$ cat config.mk
export PLATFORM = ihp-sg13g2
export DESIGN_NAME = sl_host_bridge
export DESIGN_NICKNAME = d
export VERILOG_FILES = /design/src/rtl/sl_pkg.sv /design/src/rtl/sl_rsp_fifo.sv /design/src/rtl/sl_host_bridge.sv
export SDC_FILE = /design/constraint.sdc
export NUM_CORES = 1
export LEC_CHECK = 0
export CORE_ASPECT_RATIO = 1.5
export CORE_MARGIN = 20
export CORE_UTILIZATION = 38
export CTS_CLUSTER_SIZE = 6
export DETAILED_ROUTE_END_ITERATION = 16
export DONT_BUFFER_PORTS = 1
export GPL_TIMING_DRIVEN = 0
export PLACE_DENSITY = 0.59
export SYNTH_ARGS = -nofsm -noshare
export SYNTH_HDL_FRONTEND = slang
export SYNTH_HIERARCHICAL = 1
export SYNTH_SLANG_ARGS = --single-unit
$ cat constraint.sdc
create_clock -name clk -period 2.2 [get_ports clk]
set_input_delay 0.55 -clock clk [delete_from_list [all_inputs] [get_ports clk]]
set_output_delay 0.55 -clock clk [all_outputs]
set_load 0.05 [all_outputs]
$ cat src/rtl/sl_pkg.sv
// Shared types and widths for the same-latency interconnect tree.
// Used by the host bridge, sl21_cell and the tree wrappers.
package sl_pkg;

    localparam int unsigned SL_ADDR_W = 32;
    localparam int unsigned SL_DATA_W = 32;

    typedef struct packed {
        logic                 valid;
        logic                 wen;
        logic [SL_ADDR_W-1:0] addr;
        logic [SL_DATA_W-1:0] wdata;
    } sl_req_t;

    typedef struct packed {
        logic                 valid;
        logic [SL_DATA_W-1:0] rdata;
    } sl_res_t;

endpackage

$ cat src/rtl/sl_rsp_fifo.sv
// First-word fall-through response FIFO for the host bridge.
// Full and empty come from a count register one bit wider than the pointers.
module sl_rsp_fifo #(
    parameter int unsigned WIDTH = 33,
    parameter int unsigned DEPTH = 8
) (
    input  logic                   clk,
    input  logic                   rst_n,
    input  logic                   push_i,
    input  logic [WIDTH-1:0]       wdata_i,
    input  logic                   pop_i,
    output logic [WIDTH-1:0]       rdata_o,
    output logic                   empty_o,
    output logic [$clog2(DEPTH):0] count_o
);

    localparam int unsigned PW = $clog2(DEPTH);

    logic [WIDTH-1:0] mem_q [DEPTH];
    logic [PW-1:0]    wr_ptr_q, wr_ptr_d;
    logic [PW-1:0]    rd_ptr_q, rd_ptr_d;
    logic [PW:0]      count_q, count_d;
    logic             full;
    logic             do_push, do_pop;

    assign empty_o = (count_q == '0);
    assign full    = (count_q == (PW + 1)'(DEPTH));
    assign count_o = count_q;
    assign rdata_o = mem_q[rd_ptr_q];

    always_comb begin
        do_push  = push_i & ~full;
        do_pop   = pop_i & ~empty_o;
        wr_ptr_d = wr_ptr_q;
        rd_ptr_d = rd_ptr_q;
        count_d  = count_q;
        if (do_push) begin
            wr_ptr_d = wr_ptr_q + PW'(1);
        end
        if (do_pop) begin
            rd_ptr_d = rd_ptr_q + PW'(1);
        end
        if (do_push && !do_pop) begin
            count_d = count_q + (PW + 1)'(1);
        end else if (do_pop && !do_push) begin
            count_d = count_q - (PW + 1)'(1);
        end
    end

    always_ff @(posedge clk or negedge rst_n) begin
        if (!rst_n) begin
            wr_ptr_q <= '0;
            rd_ptr_q <= '0;
            count_q  <= '0;
        end else begin
            wr_ptr_q <= wr_ptr_d;
            rd_ptr_q <= rd_ptr_d;
            count_q  <= count_d;
        end
    end

    // Storage needs no reset; the count gates visibility.
    always_ff @(posedge clk) begin
        if (do_push) begin
            mem_q[wr_ptr_q] <= wdata_i;
        end
    end

    // The owner's credit scheme must never push into a full FIFO.
    a_no_overflow : assert property (@(posedge clk) disable iff (!rst_n) !(push_i && full));

endmodule

$ cat src/rtl/sl_host_bridge.sv
// Host-side front end of the same-latency tree: issues SL_REQ beats, tracks the
// expected read returns and hands read data back through a credit-protected FIFO.
module sl_host_bridge
    import sl_pkg::*;
#(
    parameter int unsigned ADDR_W     = SL_ADDR_W,
    parameter int unsigned DATA_W     = SL_DATA_W,
    parameter int unsigned RT_LAT     = 8,
    parameter int unsigned FIFO_DEPTH = 8
) (
    input  logic              clk,
    input  logic              rst_n,
    input  logic              cmd_valid,
    output logic              cmd_ready,
    input  logic              cmd_we,
    input  logic [ADDR_W-1:0] cmd_addr,
    input  logic [DATA_W-1:0] cmd_wdata,
    output logic              rsp_valid,
    input  logic              rsp_ready,
    output logic [DATA_W-1:0] rsp_rdata,
    output logic              rsp_err,
    output logic              err_unexp,
    output sl_req_t           host_req,
    input  sl_res_t           host_res
);

    localparam int unsigned PW = $clog2(FIFO_DEPTH);
    localparam int unsigned CW = $clog2(FIFO_DEPTH + RT_LAT + 2) + 1;
    localparam int unsigned EW = DATA_W + 1;

    sl_req_t           req_q, req_d;
    logic [RT_LAT-1:0] expect_q, expect_d;
    logic              err_unexp_q, err_unexp_d;

    logic [CW-1:0]     inflight;
    logic [CW-1:0]     used;
    logic              credit_zero;
    logic              cmd_hs;
    logic              due;
    logic              fifo_push, fifo_pop, fifo_empty;
    logic [PW:0]       fifo_count;
    logic [EW-1:0]     fifo_wdata, fifo_rdata;

    // A read sitting in the host_req register has consumed a credit but has not
    // yet entered the expect shift register, so it is counted here as well.
    always_comb begin
        inflight = {{(CW - 1){1'b0}}, req_q.valid & ~req_q.wen};
        for (int unsigned i = 0; i < RT_LAT; i++) begin
            inflight = inflight + {{(CW - 1){1'b0}}, expect_q[i]};
        end
        used        = inflight + {{(CW - PW - 1){1'b0}}, fifo_count};
        credit_zero = (used >= CW'(FIFO_DEPTH));
    end

    assign cmd_ready = rst_n & ~(cmd_valid & ~cmd_we & credit_zero);
    assign cmd_hs    = cmd_valid & cmd_ready;

    always_comb begin
        req_d = '0;
        if (cmd_hs) begin
            req_d.valid = 1'b1;
            req_d.wen   = cmd_we;
            req_d.addr  = cmd_addr;
            req_d.wdata = cmd_wdata;
        end

        expect_d = {expect_q[RT_LAT-2:0], req_q.valid & ~req_q.wen};
        due      = expect_q[RT_LAT-1];

        // A due slot always produces an entry; a missing beat becomes a timeout error.
        fifo_push  = due;
        fifo_wdata = host_res.valid ? {1'b0, host_res.rdata} : {1'b1, {DATA_W{1'b0}}};
        fifo_pop   = ~fifo_empty & rsp_ready;

        err_unexp_d = err_unexp_q | (host_res.valid & ~due);
    end

    always_ff @(posedge clk or negedge rst_n) begin
        if (!rst_n) begin
            req_q       <= '0;
            expect_q    <= '0;
            err_unexp_q <= 1'b0;
        end else begin
            req_q       <= req_d;
            expect_q    <= expect_d;
            err_unexp_q <= err_unexp_d;
        end
    end

    sl_rsp_fifo #(
        .WIDTH (EW),
        .DEPTH (FIFO_DEPTH)
    ) u_rsp_fifo (
        .clk     (clk),
        .rst_n   (rst_n),
        .push_i  (fifo_push),
        .wdata_i (fifo_wdata),
        .pop_i   (fifo_pop),
        .rdata_o (fifo_rdata),
        .empty_o (fifo_empty),
        .count_o (fifo_count)
    );

    assign host_req  = req_q;
    assign err_unexp = err_unexp_q;
    assign rsp_valid = ~fifo_empty;
    assign rsp_rdata = fifo_rdata[DATA_W-1:0];
    assign rsp_err   = ~fifo_empty & fifo_rdata[DATA_W];

endmodule

==> flow_metrics.tcl, run 1 <==
set metrics [dict create \
    outcome "finished, violations left" \
    violations "fanout limit, setup timing" \
    cp_slowest_cell "o21ai_1" \
    crit_arrival_ns 2.36 \
    stdcell_area_sq_mm 0.0393 \
    hp-start "expect_q[5]" \
    fin_skew_ns 0.0106 \
    antenna_found_initial 0 \
    synth_xor_area_share_pct 0.678 \
    vias 11700 \
    preCtsSetupSlack_ns -0.937 \
    synthToLayoutAreaGrowth_pct 22.3 \
    port_buffers 0 \
    firstDrtPassIters 5 \
    grt_pass1_vias 12400 \
    clockBufferDepth 3 \
    final_common_cell "dfrbpq_1" \
    core_region_area_sq_mm 0.0834 \
    die_area_sq_mm 0.110 \
    rsz0062_at_grt "yes" \
    rows 93 \
    avgViaCountPerCell 6.29 \
    cts_tree "built" \
    required_ns 1.65 \
    drtIter0Drc 573 \
    post-dp-hpwl_mm 50.2 \
    syn_avg_cell_area_sq_um 23.4 \
    cts_made_buffers 76 \
    ff2ff_path_depth 14 \
    placed_area_sq_mm 0.0348 \
    clock-root-buffer "buf_16" \
    hold_class "flip-flop to flip-flop" \
    nFillCells 4549 \
    slowest_delay_ns 0.48 \
    grt_max_degree 89 \
    drc 0 \
    power.density_mw_per_mm2 856 \
    layout.cells.most_common_list "dfrbpq_1, mux2_1, tiehi, buf_1, o21ai_1" \
    grt_pass1_wl_mm 99.4 \
    holdPathStages 0 \
    startpoint_type "flip-flop" \
    gp_congestion 0.578 \
    synth-compound-area-share_pct 6.46 \
    drv_fanout 1 \
    r2r-start "expect_q[3]" \
    nets 1954 \
    p_leak_uw 3.09 \
    finalCriticalPeriod_ns 2.91 \
    worst-path-max-fanout 8 \
    holdPathEnd "expect_q[6]" \
    syn_inst 1373 \
    h-tree-depth 4 \
    ys_seq_elements 349 \
    synth_comb_area_leader "multiplexers" \
    setup_viol 4 \
    muxShareOfSynthArea_pct 24.6 \
    peakVddDrop_mv 19.9 \
    initial_core_util_pct 38.5 \
    worst_slew_pin_slew_ns 0.595 \
    final_antenna_net_count 0 \
    r2r_slack_ns -0.01 \
    clk_pin_slew_ns 0.02 \
    period_share_pct 132 \
    slew_headroom_pct 76.3 \
    grtUsageTotal_pct 8.11 \
    synthSimpleGateAreaFrac_pct 6.96 \
    antenna_cells 0 \
    finalHoldWorstSlack_ns 0.199 \
    grt_overflow_total 0 \
    path_cells "xor2_1 > xnor2_1 > buf_1 > buf_1 > xnor2_1 > xnor2_1 > o21ai_1 > and2_2 > buf_8 > buf_2 > buf_8 > o21ai_1 > o21ai_1" \
    setup_ws_ns -0.708 \
    die_h_um 396 \
    ios 204 \
    wirelength_mm 68.4 \
    finalHoldViolCount 0 \
    nWellTaps 0 \
    total_power_uw 33600 \
    path_class "flip-flop to output port" \
    cts.sinks 349 \
    insertion_delay_ns 0.32 \
    max-cap-violations 0 \
    die_x_um 277 \
    final_max_slew_viol_count 0 \
    drive_gt1_share_pct 12.5 \
    ys_types 36 \
    clock.fmax_mhz 344 \
    yosys_warnings 4 \
    syn_area_sq_mm 0.0321 \
    seq_area_frac_synth_pct 53.3 \
    avgRoutedWirePerCell_um 36.7 \
    end_kind "output port" \
    r2r_end "host_req[49]" \
    ys.flop_type "dfrbpq_1" \
]
## how the worst max path moves through the flow
stage / cells past startpoint / end / start / slack, ns
CTS: 14 / cmd_ready / host_req[64] / -0.67
floorplan: 11 / cmd_ready / expect_q[3] / -0.14
global placement: 11 / cmd_ready / host_req[65] / -0.48
detailed placement: 13 / cmd_ready / expect_q[3] / -0.94
finish: 13 / cmd_ready / expect_q[3] / -0.71
global route: 13 / cmd_ready / expect_q[3] / -0.84
## worst max-delay path: cells and delay by family, from the launching register on
family | cells | cell delay [ns]
simple gates | 1 | 0.14
compound gates | 3 | 0.65
xor+xnor | 4 | 0.58
flops | 1 | 0.20
buf+inv | 5 | 0.47
## per-layer routing
| metal | track usage, % | wire (um) | vias to the layer above |
|---|---|---|---|
| Metal2 | 20.6 | 36700 | 5485 |
| Metal5 | 0 | 11 | - |
| Metal4 | 0.189 | 1750 | 4 |
| Metal3 | 12.5 | 29900 | 308 |
| Metal1 | - | - | 5928 |
## metrics by stage
stage,util [%],std cells,TNS (ns)
detailed placement,41.7,1735,-13.22
finish,47.1,1863,-0.722
floorplan,-,1636,-0.143
global placement,40.8,1636,-0.477
global route,47.1,1863,-4.64
CTS,46.9,1846,-3.21
## repair_timing
| action | CTS | global route |
|---|---|---|
| endpoints found under the setup margin | 69 | 79 |
| endpoints found under the hold margin | 0 | 0 |
| pin swaps | 15 | 12 |
| setup buffers | 28 | 19 |
| resized for setup | 91 | 28 |
| hold buffers | 0 | 0 |
## power by group
group          total, uW  switching (uW)  internal (uW)
registers          13900            1700          12200
logic              12000            6030           6010
clock network       7660            2280           5370
## registers in the layout, summed over array words and instances, names as in the netlist
name,count
expect_q,8
err_unexp,1
u_rsp_fifo/mem_q,264
host_req,66
u_rsp_fifo/wr_ptr_q,3
u_rsp_fifo/count_o,4
u_rsp_fifo/rd_ptr_q,3
## cell type report
class	instances	area, sq um	share of cell area (%)
inverter	10	58.1	0.148
clock inverter	2	16.3	0.0416
timing repair buffer	144	1470	3.74
buffer	151	2490	6.34
tie	264	1920	4.88
clock buffer	87	3720	9.47
multi-input combinational	856	12500	31.8
sequential	349	17100	43.6
## cells by family after synthesis
group                  after synthesis
AO/OA/AOI/OAI                      225
XOR/XNOR                            15
buffers and inverters              167
flip-flops                         349
multiplexers                       363
other                                1
AND/OR/NAND/NOR                    253
## cell usage after synthesis (9+ instances only)
| library cell | instances | share of area (%) |
|---|---|---|
| mux4_1 | 66 | 7.8 |
| a21oi_1 | 72 | 2.0 |
| inv_1 | 9 | 0.15 |
| nand2b_1 | 69 | 2.0 |
| buf_16 | 25 | 3.5 |
| dfrbpq_1 | 349 | 53 |
| mux2_1 | 297 | 17 |
| buf_1 | 83 | 1.9 |
| nor2_1 | 12 | 0.27 |
| buf_2 | 22 | 0.62 |
| nand2_1 | 81 | 1.8 |
| buf_8 | 20 | 1.5 |
| and2_1 | 42 | 1.2 |
| xnor2_1 | 14 | 0.63 |
| o21ai_1 | 146 | 4.1 |
Note: power is estimated with default switching activity, not from simulation.
==> run 2, diff against run 1 <==
- CORE_MARGIN: 20 -> unset
==> flow_metrics.tcl, run 2 (synthesized netlist as in run 1, its figures left out) <==
set metrics [dict create \
    clock.fmax_mhz 348 \
    antenna_cells 0 \
    ff2ff_path_depth 13 \
    cp_top_family "compound AO/OA/AOI/OAI gates" \
    holdPathStages 0 \
    slowest_delay_ns 0.44 \
    layout.cells.most_common_list "dfrbpq_1, mux2_1, tiehi, buf_1, o21ai_1" \
    worst_slew_pin_slew_ns 0.568 \
    path_cells "xor2_1 > xnor2_1 > nand2_2 > a221oi_1 > buf_2 > buf_2 > buf_1 > nand3_1 > nand3b_1 > o21ai_1 > buf_8 > buf_16 > buf_16 > o21ai_1" \
    finalHoldViolCount 0 \
    drive_gt1_share_pct 12.8 \
    clockBufferDepth 3 \
    grt_pass1_vias 12200 \
    clk_pin_slew_ns 0.02 \
    final_antenna_net_count 0 \
    core_region_area_sq_mm 0.0832 \
    clock-root-buffer "buf_16" \
    rows 93 \
    crit_arrival_ns 2.33 \
    drc 0 \
    die_x_um 272 \
    gp_congestion 0.581 \
    cts.sinks 349 \
    finalCriticalPeriod_ns 2.88 \
    postCtsHoldBufs 0 \
    port_buffers 0 \
    path_depth 14 \
    startpoint_type "flip-flop" \
    hold_class "flip-flop to flip-flop" \
    max-cap-violations 0 \
    grt_overflow_total 0 \
    final_max_slew_viol_count 0 \
    p_leak_uw 3.08 \
    peakVddDrop_mv 13.7 \
    post-dp-hpwl_mm 49.5 \
    path_class "flip-flop to output port" \
    final_common_cell "dfrbpq_1" \
    rsz0062_at_grt "yes" \
    placed_area_sq_mm 0.0348 \
    path_buf_inv 6 \
    drtIter0Drc 591 \
    h-tree-depth 4 \
    fin_skew_ns 0.0110 \
    cp_slowest_cell "o21ai_1" \
    worst-path-max-fanout 5 \
    nWellTaps 0 \
    outcome "finished, violations left" \
    wirelength_mm 66.7 \
    die_area_sq_mm 0.106 \
    vias 11600 \
    avgRoutedWirePerCell_um 35.9 \
    period_share_pct 131 \
    ios 204 \
    cts_tree "built" \
    synthToLayoutAreaGrowth_pct 22.3 \
    fin_setup_tns_ns -0.872 \
    avgViaCountPerCell 6.25 \
    total_power_uw 33600 \
    setup_ws_ns -0.676 \
    grtUsageTotal_pct 8.11 \
    slew_headroom_pct 77.3 \
    violations "fanout limit, setup timing" \
    antenna_found_initial 0 \
    nets 1952 \
    drv_fanout 1 \
    required_ns 1.65 \
    setup_viol 11 \
    insertion_delay_ns 0.32 \
    regMostFlops "u_rsp_fifo/mem_q" \
    end_kind "output port" \
    grt_max_degree 89 \
    preCtsSetupSlack_ns -1.03 \
    final_util_pct 47.2 \
    power.density_mw_per_mm2 857 \
    cts_made_buffers 76 \
    stdcell_area_sq_mm 0.0392 \
    grt_pass1_wl_mm 97.2 \
    firstDrtPassIters 4 \
    largest_register_ffs 264 \
    die_h_um 391 \
    initial_core_util_pct 38.6 \
]
-- run 2: worst paths after layout --
path | start | endpoint | slack, ns
max | expect_q[3] | cmd_ready | -0.68
min | expect_q[5] | expect_q[6] | 0.21
max reg2reg | expect_q[3] | host_req[52] | -0.03
min reg2reg | expect_q[5] | expect_q[6] | 0.21
max in group asynchronous | rst_n | u_rsp_fifo/rd_ptr_q[0] | 1.79
min in group asynchronous | rst_n | host_req[55] | 0.34
-- run 2: cell type report --
type | count | area (sq um)
inverter | 10 | 58.1
buffer | 149 | 2480
clock inverter | 2 | 16.3
clock buffer | 85 | 3700
tie | 264 | 1920
timing repair buffer | 144 | 1470
multi-input combinational | 856 | 12500
fill | 4560 | 43900
sequential | 349 | 17100
-- run 2: worst reg2reg max path: cells and delay by family (launching register included) --
kind,cells,stage delay (ns)
and+or+nand+nor,2,0.15
AOI/OAI and AO/OA,3,0.41
buffers and inverters,5,0.83
DFF,1,0.21
xor gates and xnor gates,3,0.49
-- run 2: metrics by stage --
stage | hold slack [ns] | instances
final | 0.211 | 1859
after global routing | 0.212 | 1859
after CTS | 0.211 | 1849
after detailed placement | 0.198 | 1735
after global placement | 0.196 | 1636
after floorplan | 0.191 | 1636
-- run 2: power breakdown --
part	internal, uW	total [uW]	switching [uW]
registers	12200	13900	1710
logic	6080	12100	5970
clock network	5360	7640	2280
-- run 2: metal layers --
metal / global-route usage (%) / wire length, um / up-vias
Metal3: 12.7 / 29100 / 276
Metal4: 0.0236 / 1680 / 4
Metal2: 20.3 / 35900 / 5437
Metal5: 0 / 8 / -
Metal1: - / - / 5910
-- run 2: what timing repair did --
item	4_1_cts	5_1_grt
hold endpoints to repair	0	0
gates resized for setup	93	28
setup buffers	32	15
pin swaps	14	15
cloned	0	0
endpoints found under the setup margin	75	93
==> run 3, diff against run 2 <==
- PLACE_DENSITY: 0.59 -> 0.56
==> flow_metrics.tcl, run 3 (synthesized netlist as in run 1, its figures left out) <==
set metrics [dict create \
    outcome "finished, violations left" \
    violations "fanout limit, setup timing" \
    end_kind "output port" \
    final_util_pct 47.3 \
    layout.cells.most_common_list "dfrbpq_1, mux2_1, tiehi, buf_1, o21ai_1" \
    avgRoutedWirePerCell_um 36.1 \
    path_class "flip-flop to output port" \
    cts_tree "built" \
    drtIter0Drc 574 \
    worst_slew_pin_slew_ns 0.606 \
    ios 204 \
    finalCriticalPeriod_ns 2.87 \
    setup_viol 25 \
    setup_ws_ns -0.671 \
    clockBufferDepth 3 \
    cp_slowest_cell "o21ai_1" \
    nets 1951 \
    h-tree-depth 4 \
    crit_top_cell "o21ai_1" \
    drc 0 \
    cp_top_family "compound AO/OA/AOI/OAI gates" \
    firstDrtPassIters 5 \
    die_h_um 391 \
    power.density_mw_per_mm2 857 \
    regArea_sq_mm 0.0171 \
    max-cap-violations 0 \
    wirelength_mm 67.2 \
    clock-root-buffer "buf_16" \
    grtUsageTotal_pct 8.23 \
    synthToLayoutAreaGrowth_pct 22.5 \
    grt_pass1_wl_mm 98.1 \
    clock.fmax_mhz 348 \
    avgViaCountPerCell 6.17 \
    final_antenna_net_count 0 \
    placed_area_sq_mm 0.0347 \
    antenna_cells 0 \
    multi_input_area_sq_mm 0.0125 \
    insertion_delay_ns 0.32 \
    slew_headroom_pct 75.8 \
    post-dp-hpwl_mm 50.0 \
    peakVddDrop_mv 15.9 \
    vias 11500 \
    grt_pass1_vias 12200 \
    final_common_cell "dfrbpq_1" \
    core_region_area_sq_mm 0.0832 \
    drive_gt1_share_pct 13.1 \
    gp_congestion 0.559 \
    nFillCells 4554 \
    regMostFlops "u_rsp_fifo/mem_q" \
    die_area_sq_mm 0.106 \
    path_cells "xor2_1 > xnor2_1 > nand2_2 > a221oi_1 > buf_2 > o21ai_1 > buf_4 > buf_16 > buf_8 > buf_16 > a21oi_2 > o21ai_1 > o21ai_1" \
    fin_skew_ns 0.0102 \
    drv_fanout 1 \
    period_share_pct 131 \
    preCtsSetupSlack_ns -1.05 \
    path_buf_inv 5 \
    p_leak_uw 3.07 \
    largest_register_ffs 264 \
    finalHoldViolCount 0 \
    cts.sinks 349 \
    cts_made_buffers 76 \
    antenna_found_initial 0 \
    hold_class "flip-flop to flip-flop" \
    startpoint_type "flip-flop" \
    die_x_um 272 \
    crit_arrival_ns 2.32 \
    initial_core_util_pct 38.6 \
    port_buffers 0 \
    stdcell_area_sq_mm 0.0393 \
    final_max_slew_viol_count 0 \
    slowest_delay_ns 0.49 \
    clk_pin_slew_ns 0.02 \
    rows 93 \
    required_ns 1.65 \
    nWellTaps 0 \
    grt_overflow_total 0 \
    grt_max_degree 89 \
    worst-path-max-fanout 8 \
    rsz0062_at_grt "yes" \
]
-- run 3: changes by cell type in the layout (fill, tap and decap cells not counted), moves of 2 or more --
cell,change
buf_2,-6
a21oi_2,-2
a21oi_1,+2
mux2_2,+6
buf_4,+5
mux2_1,-6
-- run 3: final timing paths --
kind                              from            to  slack [ns]  depth (start not counted)
max reg2reg                expect_q[3]  host_req[33]       -0.05                         13
min in group asynchronous        rst_n  host_req[55]        0.35                          0
min reg2reg                expect_q[5]   expect_q[6]        0.20                          0
min                        expect_q[5]   expect_q[6]        0.20                          0
max                        expect_q[3]     cmd_ready       -0.67                         13
max in group asynchronous        rst_n  host_req[13]        1.74                          0
-- run 3: area by class of cell --
class | count | share of cell area (%)
plain buffers | 147 | 6.31
clock buffers | 87 | 9.45
clock inverters | 2 | 0.0415
inverters | 10 | 0.157
multi-input cells | 856 | 31.8
flip-flops and latches | 349 | 43.5
tie cells | 264 | 4.87
repair buffers | 145 | 3.88
-- run 3: worst reg2reg max path: cells and delay by family, from the launching register on --
kind	cells	stage delay [ns]
AO/OA/AOI/OAI	3	0.42
XOR/XNOR	3	0.49
buffers and inverters	5	0.87
flip-flops	1	0.20
AND/OR/NAND/NOR	2	0.14
-- run 3: what timing repair did --
action | in CTS | in global routing
pin swaps | 17 | 17
setup buffers | 40 | 11
setup endpoints to repair | 77 | 84
hold buffers | 0 | 0
resized for setup | 96 | 42
-- run 3: where the power goes --
group	switching (uW)	internal, uW	total [uW]
clock	2260	5370	7640
sequential	1700	12200	13900
combinational	6050	6130	12200
total	10000	23700	33700
-- run 3: routing by layer --
metal   wire length, um  GRT usage, %  up-vias
Metal1                -             -     5916
Metal2            36900          20.7     5320
Metal3            28900          12.8      242
Metal4             1300        0.0197        0
Metal5                0             0        -
-- run 3: metrics by stage --
| step | TNS [ns] | power, uW | hold slack [ns] | std cells |
|---|---|---|---|---|
| global route | -4.70 | 35100 | 0.212 | 1860 |
| global placement | -0.484 | 23900 | 0.195 | 1636 |
| floorplan | -0.143 | 21900 | 0.191 | 1636 |
| detailed placement | -20.28 | 24900 | 0.198 | 1734 |
| finish | -1.10 | 33700 | 0.203 | 1860 |
| CTS | -2.63 | 33900 | 0.205 | 1855 |
